$ cat config.mk
export PLATFORM = ihp-sg13g2
export DESIGN_NAME = fifo_burst_writer
export DESIGN_NICKNAME = d
export VERILOG_FILES = /design/src/rtl/fifo_burst_writer.sv
export SDC_FILE = /design/constraint.sdc
export NUM_CORES = 1
export LEC_CHECK = 0
export ABC_CLOCK_PERIOD_IN_PS = 3500
export BUFFER_PORTS_ARGS = -buffer_cell sg13g2_buf_2
export CORE_UTILIZATION = 45
export DETAILED_ROUTE_END_ITERATION = 12
export PLACE_DENSITY = 0.69
export SLEW_MARGIN = 20
export SYNTH_ARGS = -nofsm -noshare
export SYNTH_HDL_FRONTEND = slang
export SYNTH_SLANG_ARGS = --single-unit
$ cat constraint.sdc
create_clock -name wr_clk -period 3.5 [get_ports wr_clk]
set_clock_uncertainty 0.2 [all_clocks]
set_input_delay 0.35 -clock wr_clk [delete_from_list [all_inputs] [get_ports wr_clk]]
set_output_delay 0.35 -clock wr_clk [all_outputs]
set_load 0.03 [all_outputs]
$ cat src/rtl/fifo_burst_writer.sv
// fifo_burst_writer: emits a burst of BURST_LEN sequential data words into a
// FIFO, starting at a sampled seed, with IDLE_CYCLES forced gap cycles after
// every written word. Backpressure (fifo_full) holds the current word and is
// counted in a saturating stall counter.
//
// Optional feature: define FIFO_BURST_WRITER_THROTTLE_EN to also hold off
// writes while fifo_half_full is high (those cycles count as stalls too).
// Without the macro fifo_half_full is ignored but the port stays present.
module fifo_burst_writer #(
  parameter int DATA_WIDTH  = 32,
  parameter int BURST_LEN   = 1024,
  parameter int IDLE_CYCLES = 2
) (
  input  logic                               wr_clk,
  input  logic                               wr_rst_n,
  input  logic                               start,
  input  logic [DATA_WIDTH-1:0]              seed,
  input  logic                               abort,
  input  logic                               fifo_full,
  input  logic                               fifo_half_full,
  output logic                               fifo_wr_en,
  output logic [DATA_WIDTH-1:0]              fifo_wr_data,
  output logic                               busy,
  output logic                               done,
  output logic [$clog2(BURST_LEN+1)-1:0]     words_sent,
  output logic [15:0]                        stall_cycles
);

  localparam int WS_W  = $clog2(BURST_LEN+1);
  // Gap counter needs at least one bit even when gaps are disabled.
  localparam int GAP_W = (IDLE_CYCLES > 0) ? $clog2(IDLE_CYCLES+1) : 1;

  localparam logic [1:0] S_IDLE  = 2'd0;
  localparam logic [1:0] S_WRITE = 2'd1;
  localparam logic [1:0] S_GAP   = 2'd2;
  localparam logic [1:0] S_DONE  = 2'd3;

  logic [1:0]            state;
  logic [DATA_WIDTH-1:0] data;
  logic [WS_W-1:0]       ws_q;
  logic [15:0]           stall_q;
  logic [GAP_W-1:0]      gap_cnt;
  logic                  fifo_ok;
  logic                  in_write;
  logic                  last_word;

`ifdef FIFO_BURST_WRITER_THROTTLE_EN
  assign fifo_ok = !fifo_full && !fifo_half_full;
`else
  assign fifo_ok = !fifo_full;
  // Port kept for interface compatibility; intentionally has no effect.
  logic unused_half_full;
  assign unused_half_full = fifo_half_full;
`endif

  assign in_write   = (state == S_WRITE) && !abort;
  // Write strobe is combinational so a full flag blocks it in the same cycle.
  assign fifo_wr_en = in_write && fifo_ok;
  assign last_word  = (ws_q == WS_W'(BURST_LEN - 1));

  assign fifo_wr_data = data;
  assign busy         = (state != S_IDLE);
  assign done         = (state == S_DONE) && !abort;
  assign words_sent   = ws_q;
  assign stall_cycles = stall_q;

  // Burst sequencer: state, data word, word count, stall count and gap timer.
  always_ff @(posedge wr_clk or negedge wr_rst_n) begin
    if (!wr_rst_n) begin
      state   <= S_IDLE;
      data    <= '0;
      ws_q    <= '0;
      stall_q <= '0;
      gap_cnt <= '0;
    end else begin
      case (state)
        S_IDLE: begin
          if (start && !abort) begin
            data    <= seed;
            ws_q    <= '0;
            stall_q <= '0;
            state   <= S_WRITE;
          end
        end
        S_WRITE: begin
          if (abort) begin
            state <= S_IDLE;
          end else if (fifo_ok) begin
            data <= data + 1'b1;
            ws_q <= ws_q + 1'b1;
            if (last_word) begin
              state <= S_DONE;
            end else if (IDLE_CYCLES == 0) begin
              state <= S_WRITE;
            end else begin
              gap_cnt <= GAP_W'(IDLE_CYCLES);
              state   <= S_GAP;
            end
          end else if (stall_q != 16'hFFFF) begin
            // Blocked: word is held, only the stall counter moves.
            stall_q <= stall_q + 16'd1;
          end
        end
        S_GAP: begin
          if (abort) begin
            state <= S_IDLE;
          end else if (gap_cnt <= GAP_W'(1)) begin
            state <= S_WRITE;
          end else begin
            gap_cnt <= gap_cnt - 1'b1;
          end
        end
        default: begin
          // S_DONE lasts one cycle; start here is deliberately ignored.
          state <= S_IDLE;
        end
      endcase
    end
  end

endmodule
After elaboration in Yosys (flattened, before gate mapping)
Index checks and enable logic that the tools add are counted.
{"block": "word_totals", "in_bits": 38, "output_inout_bits": 62, "elab_cells": 65, "ff_bits": 63}
{"block": "op_classes", "n_addsub": 4, "mux": 26, "order_cmp": 1, "n_eq_ne": 15, "reduce_logical": 14}
{"cell": "32-bit two-way mux", "count": 3}
{"cell": "16-bit two-way mux", "count": 4}
{"cell": "32-bit case mux with 2 select lines", "count": 1}
{"cell": "11-bit two-way mux", "count": 3}
{"cell": "32-bit by 1-bit adder with 32-bit output, second input constant", "count": 1}
{"cell": "16-bit case mux with 2 select lines", "count": 1}
{"cell": "11-bit case mux with 2 select lines", "count": 1}
{"cell": "2-bit two-way mux", "count": 10}
{"cell": "16-bit by 1-bit adder with 16-bit output, second input constant", "count": 1}
{"cell": "16-bit != test, second input constant", "count": 1}
{"cell": "2-bit != test, second input constant", "count": 7}
{"cell": "11-bit by 1-bit adder with 11-bit output, second input constant", "count": 1}
{"cell": "11-bit by 10-bit == test with 1-bit output, second input constant", "count": 1}
{"cell": "3-bit != test, second input constant", "count": 2}
{"cell": "2-bit case mux with 3 select lines", "count": 1}
{"cell": "6-bit AND reduction", "count": 1}
{"cell": "2-bit nonzero test", "count": 3}
{"cell": "5-bit AND reduction", "count": 1}
{"cell": "2-bit == test, second input constant", "count": 2}
{"cell": "1-bit logical AND", "count": 4}
{"cell": "2-bit case mux with 2 select lines", "count": 1}
{"cell": "4-bit AND reduction", "count": 1}
{"cell": "3-bit AND reduction", "count": 1}
{"cell": "2-bit by 1-bit == test with 1-bit output, second input constant", "count": 1}
{"cell": "6 further kinds", "count": 7}

Depth between registers and ports, before layout
Gate-level depths: netlist of the first run.
{"block": "depth", "depth_word": 5, "depth_mapped": 10, "ltp_nobuf": 6}

Worst setup path after synthesis of the first run
No wires, ideal clock.
{"block": "synth_timing", "kind": "flip-flop to flip-flop", "start": "register stall_q[1] (netlist: stall_cycles[1])", "end": "register stall_q[4] (netlist: stall_cycles[4])", "setup_time_ps": 120, "path_slack_ps": 1922, "arrival_time_ps": 1258, "synth_period_minus_slack_ps": 1578, "stages_incl_launch_ff": 11, "required_ps": 3180, "path_buffers": 5, "path_cell_list": "dfrbpq_1 -> buf_2 -> nand4_1 -> buf_2 -> or4_1 -> buf_2 -> and4_1 -> buf_2 -> buf_4 -> a21oi_1 -> nor2_1"}
{"block": "synth_via", "elab_chain_len": 5, "word_cells_on_any_way": 8, "classes_between": "add/sub (1); eq/ne (2); mux (4); reduce/logical (1)"}
{"element": "from (decl)", "line": "41", "source": "logic [15:0] stall_q;"}
{"element": "from (signal assigned)", "line": "101", "source": "stall_q <= stall_q + 16'd1;"}
{"element": "16-bit by 1-bit adder with 16-bit output", "line": "101"}
{"element": "16-bit two-way mux", "line": "99", "source": "end else if (stall_q != 16'hFFFF) begin"}
{"element": "16-bit two-way mux", "line": "88", "source": "end else if (fifo_ok) begin"}
{"element": "16-bit two-way mux", "line": "86", "source": "if (abort) begin"}
{"element": "16-bit case mux with 2 select lines", "line": "76", "source": "case (state)"}
Several ways; a longest one is shown, not always the timed one. The select of a mux whose other input is x is not followed.
A chain may end at the register's enable or synchronous reset.

Final worst setup path of the first run
{"block": "layout_timing", "start": "input port abort", "end": "output port fifo_wr_en"}
{"block": "layout_via", "elab_chain_len": 3}
{"element": "from (decl)", "line": "18", "source": "input logic abort,"}
{"element": "1-bit zero test", "line": "56", "source": "assign in_write = (state == S_WRITE) && !abort;"}
{"element": "1-bit logical AND", "line": "56"}
{"element": "1-bit logical AND", "line": "58", "source": "assign fifo_wr_en = in_write && fifo_ok;"}
{"element": "to (decl)", "line": "21", "source": "output logic fifo_wr_en,"}
Every way passes these cells.

==> results of run 1 <==
[repair_timing]
item	4_1_cts	5_1_grt
hold endpoints to repair	11	14
hold buffers	11	12
endpoints found under the setup margin	0	0
resized for setup	0	0
[cells in the mapped netlist]
cell type | n | share of area
a21oi_2 | 1 | 0.0021
xnor2_1 | 2 | 0.0042
nor2b_1 | 5 | 0.0066
buf_4 | 2 | 0.0042
a221oi_1 | 6 | 0.013
buf_1 | 17 | 0.018
nor3_2 | 3 | 0.0071
nand4_1 | 22 | 0.035
buf_2 | 18 | 0.024
a21oi_1 | 37 | 0.048
nand3_1 | 42 | 0.055
a21o_1 | 7 | 0.013
nor3_1 | 13 | 0.017
or3_1 | 3 | 0.0055
nor4_2 | 3 | 0.0094
nand2_1 | 35 | 0.037
o21ai_1 | 51 | 0.067
mux2_1 | 5 | 0.013
and3_1 | 7 | 0.013
inv_1 | 26 | 0.020
and4_1 | 6 | 0.013
nand3b_1 | 4 | 0.0073
and2_1 | 9 | 0.012
xor2_1 | 5 | 0.010
nand2b_1 | 11 | 0.014
or2_1 | 4 | 0.0052
a22oi_1 | 16 | 0.025
or4_1 | 6 | 0.013
nor2_1 | 33 | 0.035
nor4_1 | 6 | 0.0094
dfrbpq_1 | 63 | 0.45
[metrics by stage]
stage               std cells  utilization  power [mW]  area (um2)
floorplan                 468            -        1.45        6930
global placement          566        0.521        1.60        7770
detailed placement        566        0.521        1.61        7770
CTS                       595        0.559        2.17        8340
global route              607        0.572        2.26        8540
finish                    607        0.572        2.17        8540
[final cells by class]
type / count / area, um2
Clock buffer: 17 / 392
Clock inverter: 1 / 5.44
Fill cell: 844 / 6380
Multi-Input combinational cell: 342 / 3380
Inverter: 26 / 142
Timing Repair Buffer: 158 / 1530
Sequential cell: 63 / 3090
[cell families (layout without fill, tap and decap cells)]
| family | count (synthesis) | after routing |
|---|---|---|
| AO/OA/AOI/OAI | 118 | 118 |
| AND/OR/NAND/NOR | 212 | 212 |
| XOR/XNOR | 7 | 7 |
| flip-flops | 63 | 63 |
| multiplexers | 5 | 5 |
| buffers and inverters | 63 | 202 |
[flip-flops by register name, indices dropped and copies added, names as in the netlist]
signal	cells
fifo_wr_data	32
state	2
stall_cycles	16
gap_cnt	2
words_sent	11
[power by group through the flow]
stage               sequential [mW]  combinational, mW  clock [mW]
floorplan                      1.28              0.168           0
global placement               1.21              0.388           0
detailed placement             1.22              0.394           0
CTS                            1.21              0.402       0.561
global route                   1.22              0.446       0.594
finish                         1.21              0.408       0.551
[path summary, 6_finish.rpt]
check / slack [ns] / end / startpoint / cells after the start
setup / recovery: 1.15 / fifo_wr_en / abort / 8
hold / removal: 0.01 / fifo_wr_data[27] / seed[27] / 3
setup reg to reg: 1.42 / fifo_wr_data[26] / fifo_wr_data[0] / 5
hold reg to reg: 0.12 / stall_cycles[15] / stall_cycles[15] / 2
max in group asynchronous: 1.98 / fifo_wr_data[30] / wr_rst_n / 5
min in group asynchronous: 0.39 / words_sent[5] / wr_rst_n / 2
[worst register-to-register path, delay by kind of cell, from the launching register on]
kind             cells  stage delay, ns
AND/OR/NAND/NOR      5            1.52
flip-flops           1            0.24
[metal layers]
layer / routed length [um] / up-vias
Metal5: 59 / -
Metal1: - / 2010
Metal4: 449 / 2
Metal2: 8170 / 1804
Metal3: 7110 / 89
==> flow_summary.ini, run 1 <==
[worst_hold_path]
min_path_type = in2reg

[setup_path]
critPathLaunchType = primary input
cp-end-kind = primary output
cp.required_ns = 2.95
critPathMaxFanout = 7
critPathSlowestCell = dlygate4sd3_1
path_cells = dlygate4sd3_1 -> buf_2 -> inv_1 -> nand3_1 -> inv_1 -> buf_1 -> buf_1 -> buf_2
crit_family = buffers and inverters
arrival_ns = 1.80
worst_path_largest_cell_delay_ns = 0.36
path_class = in2out
path_buf_inv = 7

[sta]
finalHoldViolCount = 0
finalCriticalPeriod_ns = 2.35
whs_ns = 0.0123
finalMaxSlewViolations = 0
rsz0062_at_grt = false
fanout_violations = 1
final.setup.worst_slack_ns = 1.15
max_slew.worst_pin.slew_ns = 0.533
post-route-period-util = 0.672
slew-limit-headroom = 0.787
finalSetupTns_ns = 0
finalSetupViolCount = 0
max_freq_mhz = 425

[logic_synthesis]
synth.area.mux_share = 0.0131
synth_comb_area_leader = simple AND/OR/NAND/NOR gates
ys_warn_count = 1
synth-compound-area-share = 0.168
syn_area_mm2 = 0.00693
syn-num-nets = 506
ys_ff_latch = 63
synthSimpleGateAreaFrac = 0.293
synth_xor_xnor_area_share = 0.0147
ys_types = 31
synthCells = 468
synth.avg_cell_area_um2 = 14.8
seq_area_frac_synth = 0.446

[global_routing]
grt.overflow.total = 0
first_global_vias = 3879
grt_use_total = 0.0859
grt_antenna_before_repair = 0
busiest_layer = Metal2
grt_use_metal3 = 0.136
grt_first_pass_wirelength_um = 25200
grt_max_degree = 17
use_metal4 = 0
metal2_usage = 0.217

[floorplan]
taps = 0
placement_rows = 32
die_height_um = 159
dieArea_mm2 = 0.0253
start_util = 0.464
die-width_um = 159
core_mm2 = 0.0149
io_pins = 100

[route]
drcViolationCount = 0
viasPerCell = 6.43
final_antenna_net_count = 0
wirelength_um = 15800
vias = 3905
drt_iter0_markers = 317
wl_per_cell_um = 26.0
drt_pass1_iterations = 5

[power_and_ir_drop]
leakagePower_nw = 445
p_comb_frac = 0.188
switching_share = 0.253
seq_power_share = 0.558
clkPwrFrac = 0.254
p_sw_mw = 0.549
powerDensity_mw_per_mm2 = 254
ir_drop_mv = 5.14
p_int_mw = 1.62

[placed_design]
gp_congestion = 0.516
dp_hpwl_um = 12100
post-place-ws_ns = 1.45
portBuffers = 98

[clock_network]
clk_path_buf_depth = 2
clock_latency_ns = 0.34
root_buffer = buf_4
numCtsBuffers = 17
cts_tree = done
cts_max_level = 4
postCtsSetupRepairBufs = 0
cts.sinks = 63
path_clk_slew_ns = 0.03

[run_status]
violations = fanout limit
status = finished with violations

[cells_and_area]
nets = 646
layout-drive-gt1-share = 0.201
synthToLayoutAreaGrowth_pct = 23.3
diodes = 0
layout_common_cells = buf_2 (98), dfrbpq_1 (63), o21ai_1 (51)
final_common_cell = buf_2

[run]
max_cap_violations = 0
Note: power is estimated with default switching activity, not from simulation.
==> run 2: changes to the inputs <==
--- a/config.mk
+++ b/config.mk
@@ -5,11 +5,12 @@
 export SDC_FILE = /design/constraint.sdc
 export NUM_CORES = 1
 export LEC_CHECK = 0
-export ABC_CLOCK_PERIOD_IN_PS = 3500
+export ABC_AREA = 1
+export ABC_CLOCK_PERIOD_IN_PS = 2200
 export BUFFER_PORTS_ARGS = -buffer_cell sg13g2_buf_2
 export CORE_UTILIZATION = 45
 export DETAILED_ROUTE_END_ITERATION = 12
-export PLACE_DENSITY = 0.69
+export PLACE_DENSITY = 0.71
 export SLEW_MARGIN = 20
 export SYNTH_ARGS = -nofsm -noshare
 export SYNTH_HDL_FRONTEND = slang
==> constraint.sdc (replaced) <==
create_clock -name wr_clk -period 2.2 [get_ports wr_clk]
set_clock_uncertainty 0.2 [all_clocks]
set_input_delay 0.22 -clock wr_clk [delete_from_list [all_inputs] [get_ports wr_clk]]
set_output_delay 0.22 -clock wr_clk [all_outputs]
set_load 0.03 [all_outputs]
==> run 2 against run 1 <==
Compared with the run above: the run ends with fanout limit, setup timing unresolved; first-iteration DRC count rose by 37%; count of clock-buffer cells in the layout grew 12; highest routed layer unchanged; clock power up 77%; cell area up 16%; critical endpoint is now stall_cycles[5]; largest cell class is now buffers; worst hold slack improved by 0.11 ns; final cell count up 33%.
==> flow_summary.ini, run 2 <==
[floorplan]
core_mm2 = 0.0131
dieArea_mm2 = 0.0227
io_pins = 100
die-width_um = 151
start_util = 0.460
die_height_um = 151
placement_rows = 30
taps = 0

[power_and_ir_drop]
leakagePower_nw = 277
ir_drop_mv = 8.59
powerDensity_mw_per_mm2 = 484

[sta]
finalHoldViolCount = 0
finalMaxSlewViolations = 0
max_freq_mhz = 357
fanout_violations = 1
max_slew.worst_pin.slew_ns = 0.279
rsz0062_at_grt = true
final.setup.worst_slack_ns = -0.599
finalSetupTns_ns = -8.95
slew-limit-headroom = 0.889
post-route-period-util = 1.27
finalCriticalPeriod_ns = 2.80
finalSetupViolCount = 23

[setup_path]
arrival_ns = 2.80
crit_top_cell = buf_1
worst_path_largest_cell_delay_ns = 0.19
critPathMaxFanout = 2
critPathLaunchType = flip-flop
cp-end-kind = flip-flop
r2r_slack_ns = -0.60
path_class = reg2reg
cp.required_ns = 2.20
critPathSlowestCell = dfrbpq_2

[global_routing]
grt_first_pass_wirelength_um = 31500
metal2_usage = 0.331
first_global_vias = 4544
grt.overflow.total = 0
grt_max_degree = 17
grt_use_metal3 = 0.166
use_metal4 = 0.0273
grt_antenna_before_repair = 0
busiest_layer = Metal2
grt_use_total = 0.125

[run_status]
violations = fanout limit, setup timing
status = finished with violations

[logic_synthesis]
syn-num-nets = 456
ys_warn_count = 1
syn_area_mm2 = 0.00601
synthCells = 418
synthFlopType = dfrbpq_1
seq_area_frac_synth = 0.514
yosysMostFrequentCell = inv_1
ys_ff_latch = 63
synth_commonest_cells = inv_1 (70), dfrbpq_1 (63), nand2_1 (58), nor2_1 (49), o21ai_1 (39)
synth_area_leaders = dfrbpq_1 (51%), nand2_1 (7.0%), inv_1 (6.3%)
synth.avg_cell_area_um2 = 14.4
yosysTopAreaCell = dfrbpq_1
ys_types = 20
synth_top_area_frac = 0.514

[cells_and_area]
seq_area_mm2 = 0.00310
final_common_cell = buf_1
nets = 836
synthToLayoutAreaGrowth_pct = 65.0
layout-drive-gt1-share = 0.245
n_fill_cell = 571
diodes = 0
multi_input_area_mm2 = 0.00259
largest_register_ffs = 32
final_core_util = 0.758
layout_common_cells = buf_1 (236), buf_2 (105), inv_1 (57)

[route]
vias = 4639
dr_wl_metal4_um = 2080
drt_iter0_markers = 433
dr_wl_metal3_um = 7670
final_antenna_net_count = 0
viasPerCell = 5.73
wl_per_cell_um = 25.1
wirelength_um = 20300
wirelength_metal2_um = 10500
drt_pass1_iterations = 4
drcViolationCount = 0

[clock_network]
clk_path_buf_depth = 2
cts_max_level = 4
clock_latency_ns = 0.33
numCtsBuffers = 17
root_buffer = buf_4
cts.sinks = 63
cts_tree = done
path_clk_slew_ns = 0.04

[worst_hold_path]
min_path_type = reg2reg

[placed_design]
dp_hpwl_um = 11100
gp_congestion = 0.581
portBuffers = 98

[run]
max_cap_violations = 0
[run 2: cell types whose count changed in the layout (fill, tap and decap cells not counted), sizes merged, moves of 8 or more]
cell	before	now
buf	152	365
a22oi	16	30
nand2	35	61
nand3	42	18
inv	27	71
nor2	33	49
o21ai	51	39
nor4	9	1
dlygate4sd3	23	37
[run 2: final timing paths]
kind / startpoint / to / cells past startpoint
max: stall_cycles[0] / stall_cycles[5] / 30
min: words_sent[2] / words_sent[2] / 2
max reg2reg: stall_cycles[0] / stall_cycles[5] / 30
min reg2reg: words_sent[2] / words_sent[2] / 2
max in group asynchronous: wr_rst_n / stall_cycles[10] / 4
min in group asynchronous: wr_rst_n / fifo_wr_data[13] / 2
[run 2: report_power, final]
group	total, mW	internal [mW]	switching (mW)
logic	1.59	0.597	0.993
clock network	0.973	0.610	0.363
registers	2.23	2.03	0.200
[run 2: kinds of logic after synthesis]
group	Yosys count	share of synthesized area
AO/OA/AOI/OAI	102	0.163
XOR/XNOR	3	0.00725
buffers and inverters	82	0.0807
flip-flops	63	0.514
AND/OR/NAND/NOR	168	0.235
[run 2: through the flow]
step           setup WS, ns  hold slack, ns  power (mW)  instances  instance area [um2]
2_1_floorplan        -0.567          0.0938        3.07        418                 6110
3_3_place_gp         -0.134          0.0988        3.63        574                 7430
3_5_place_dp         -0.175           0.109        3.66        574                 7430
4_1_cts              -0.135           0.119        4.72        817                 9920
5_1_grt              -0.731           0.145        5.02        809                 9910
6_report             -0.599           0.120        4.80        809                 9910
[run 2: metal layers]
| layer | part of all wire | vias up |
|---|---|---|
| Metal5 | 0.0024 | - |
| Metal3 | 0.38 | 297 |
| Metal4 | 0.10 | 9 |
| Metal2 | 0.52 | 2111 |
| Metal1 | - | 2222 |
[run 2: what timing repair did]
action,CTS,global route
setup buffers,185,38
endpoints found under the setup margin,23,30
hold buffers,37,0
resized for setup,26,18
hold endpoints to repair,40,0
pin swaps,20,21
[run 2: cell type report]
| type | count | share of cell area |
|---|---|---|
| repair buffers | 373 | 0.335 |
| flip-flops and latches | 63 | 0.313 |
| multi-input cells | 273 | 0.262 |
| clock buffers | 29 | 0.0484 |
| inverters | 70 | 0.0414 |
| clock inverters | 1 | 0.000549 |
[run 2: worst max-delay path, delay by kind of cell (launching register included)]
family | cells | cell delay (ns)
AO/OA/AOI/OAI | 1 | 0.11
buffers and inverters | 24 | 1.73
flip-flops | 1 | 0.19
AND/OR/NAND/NOR | 5 | 0.41
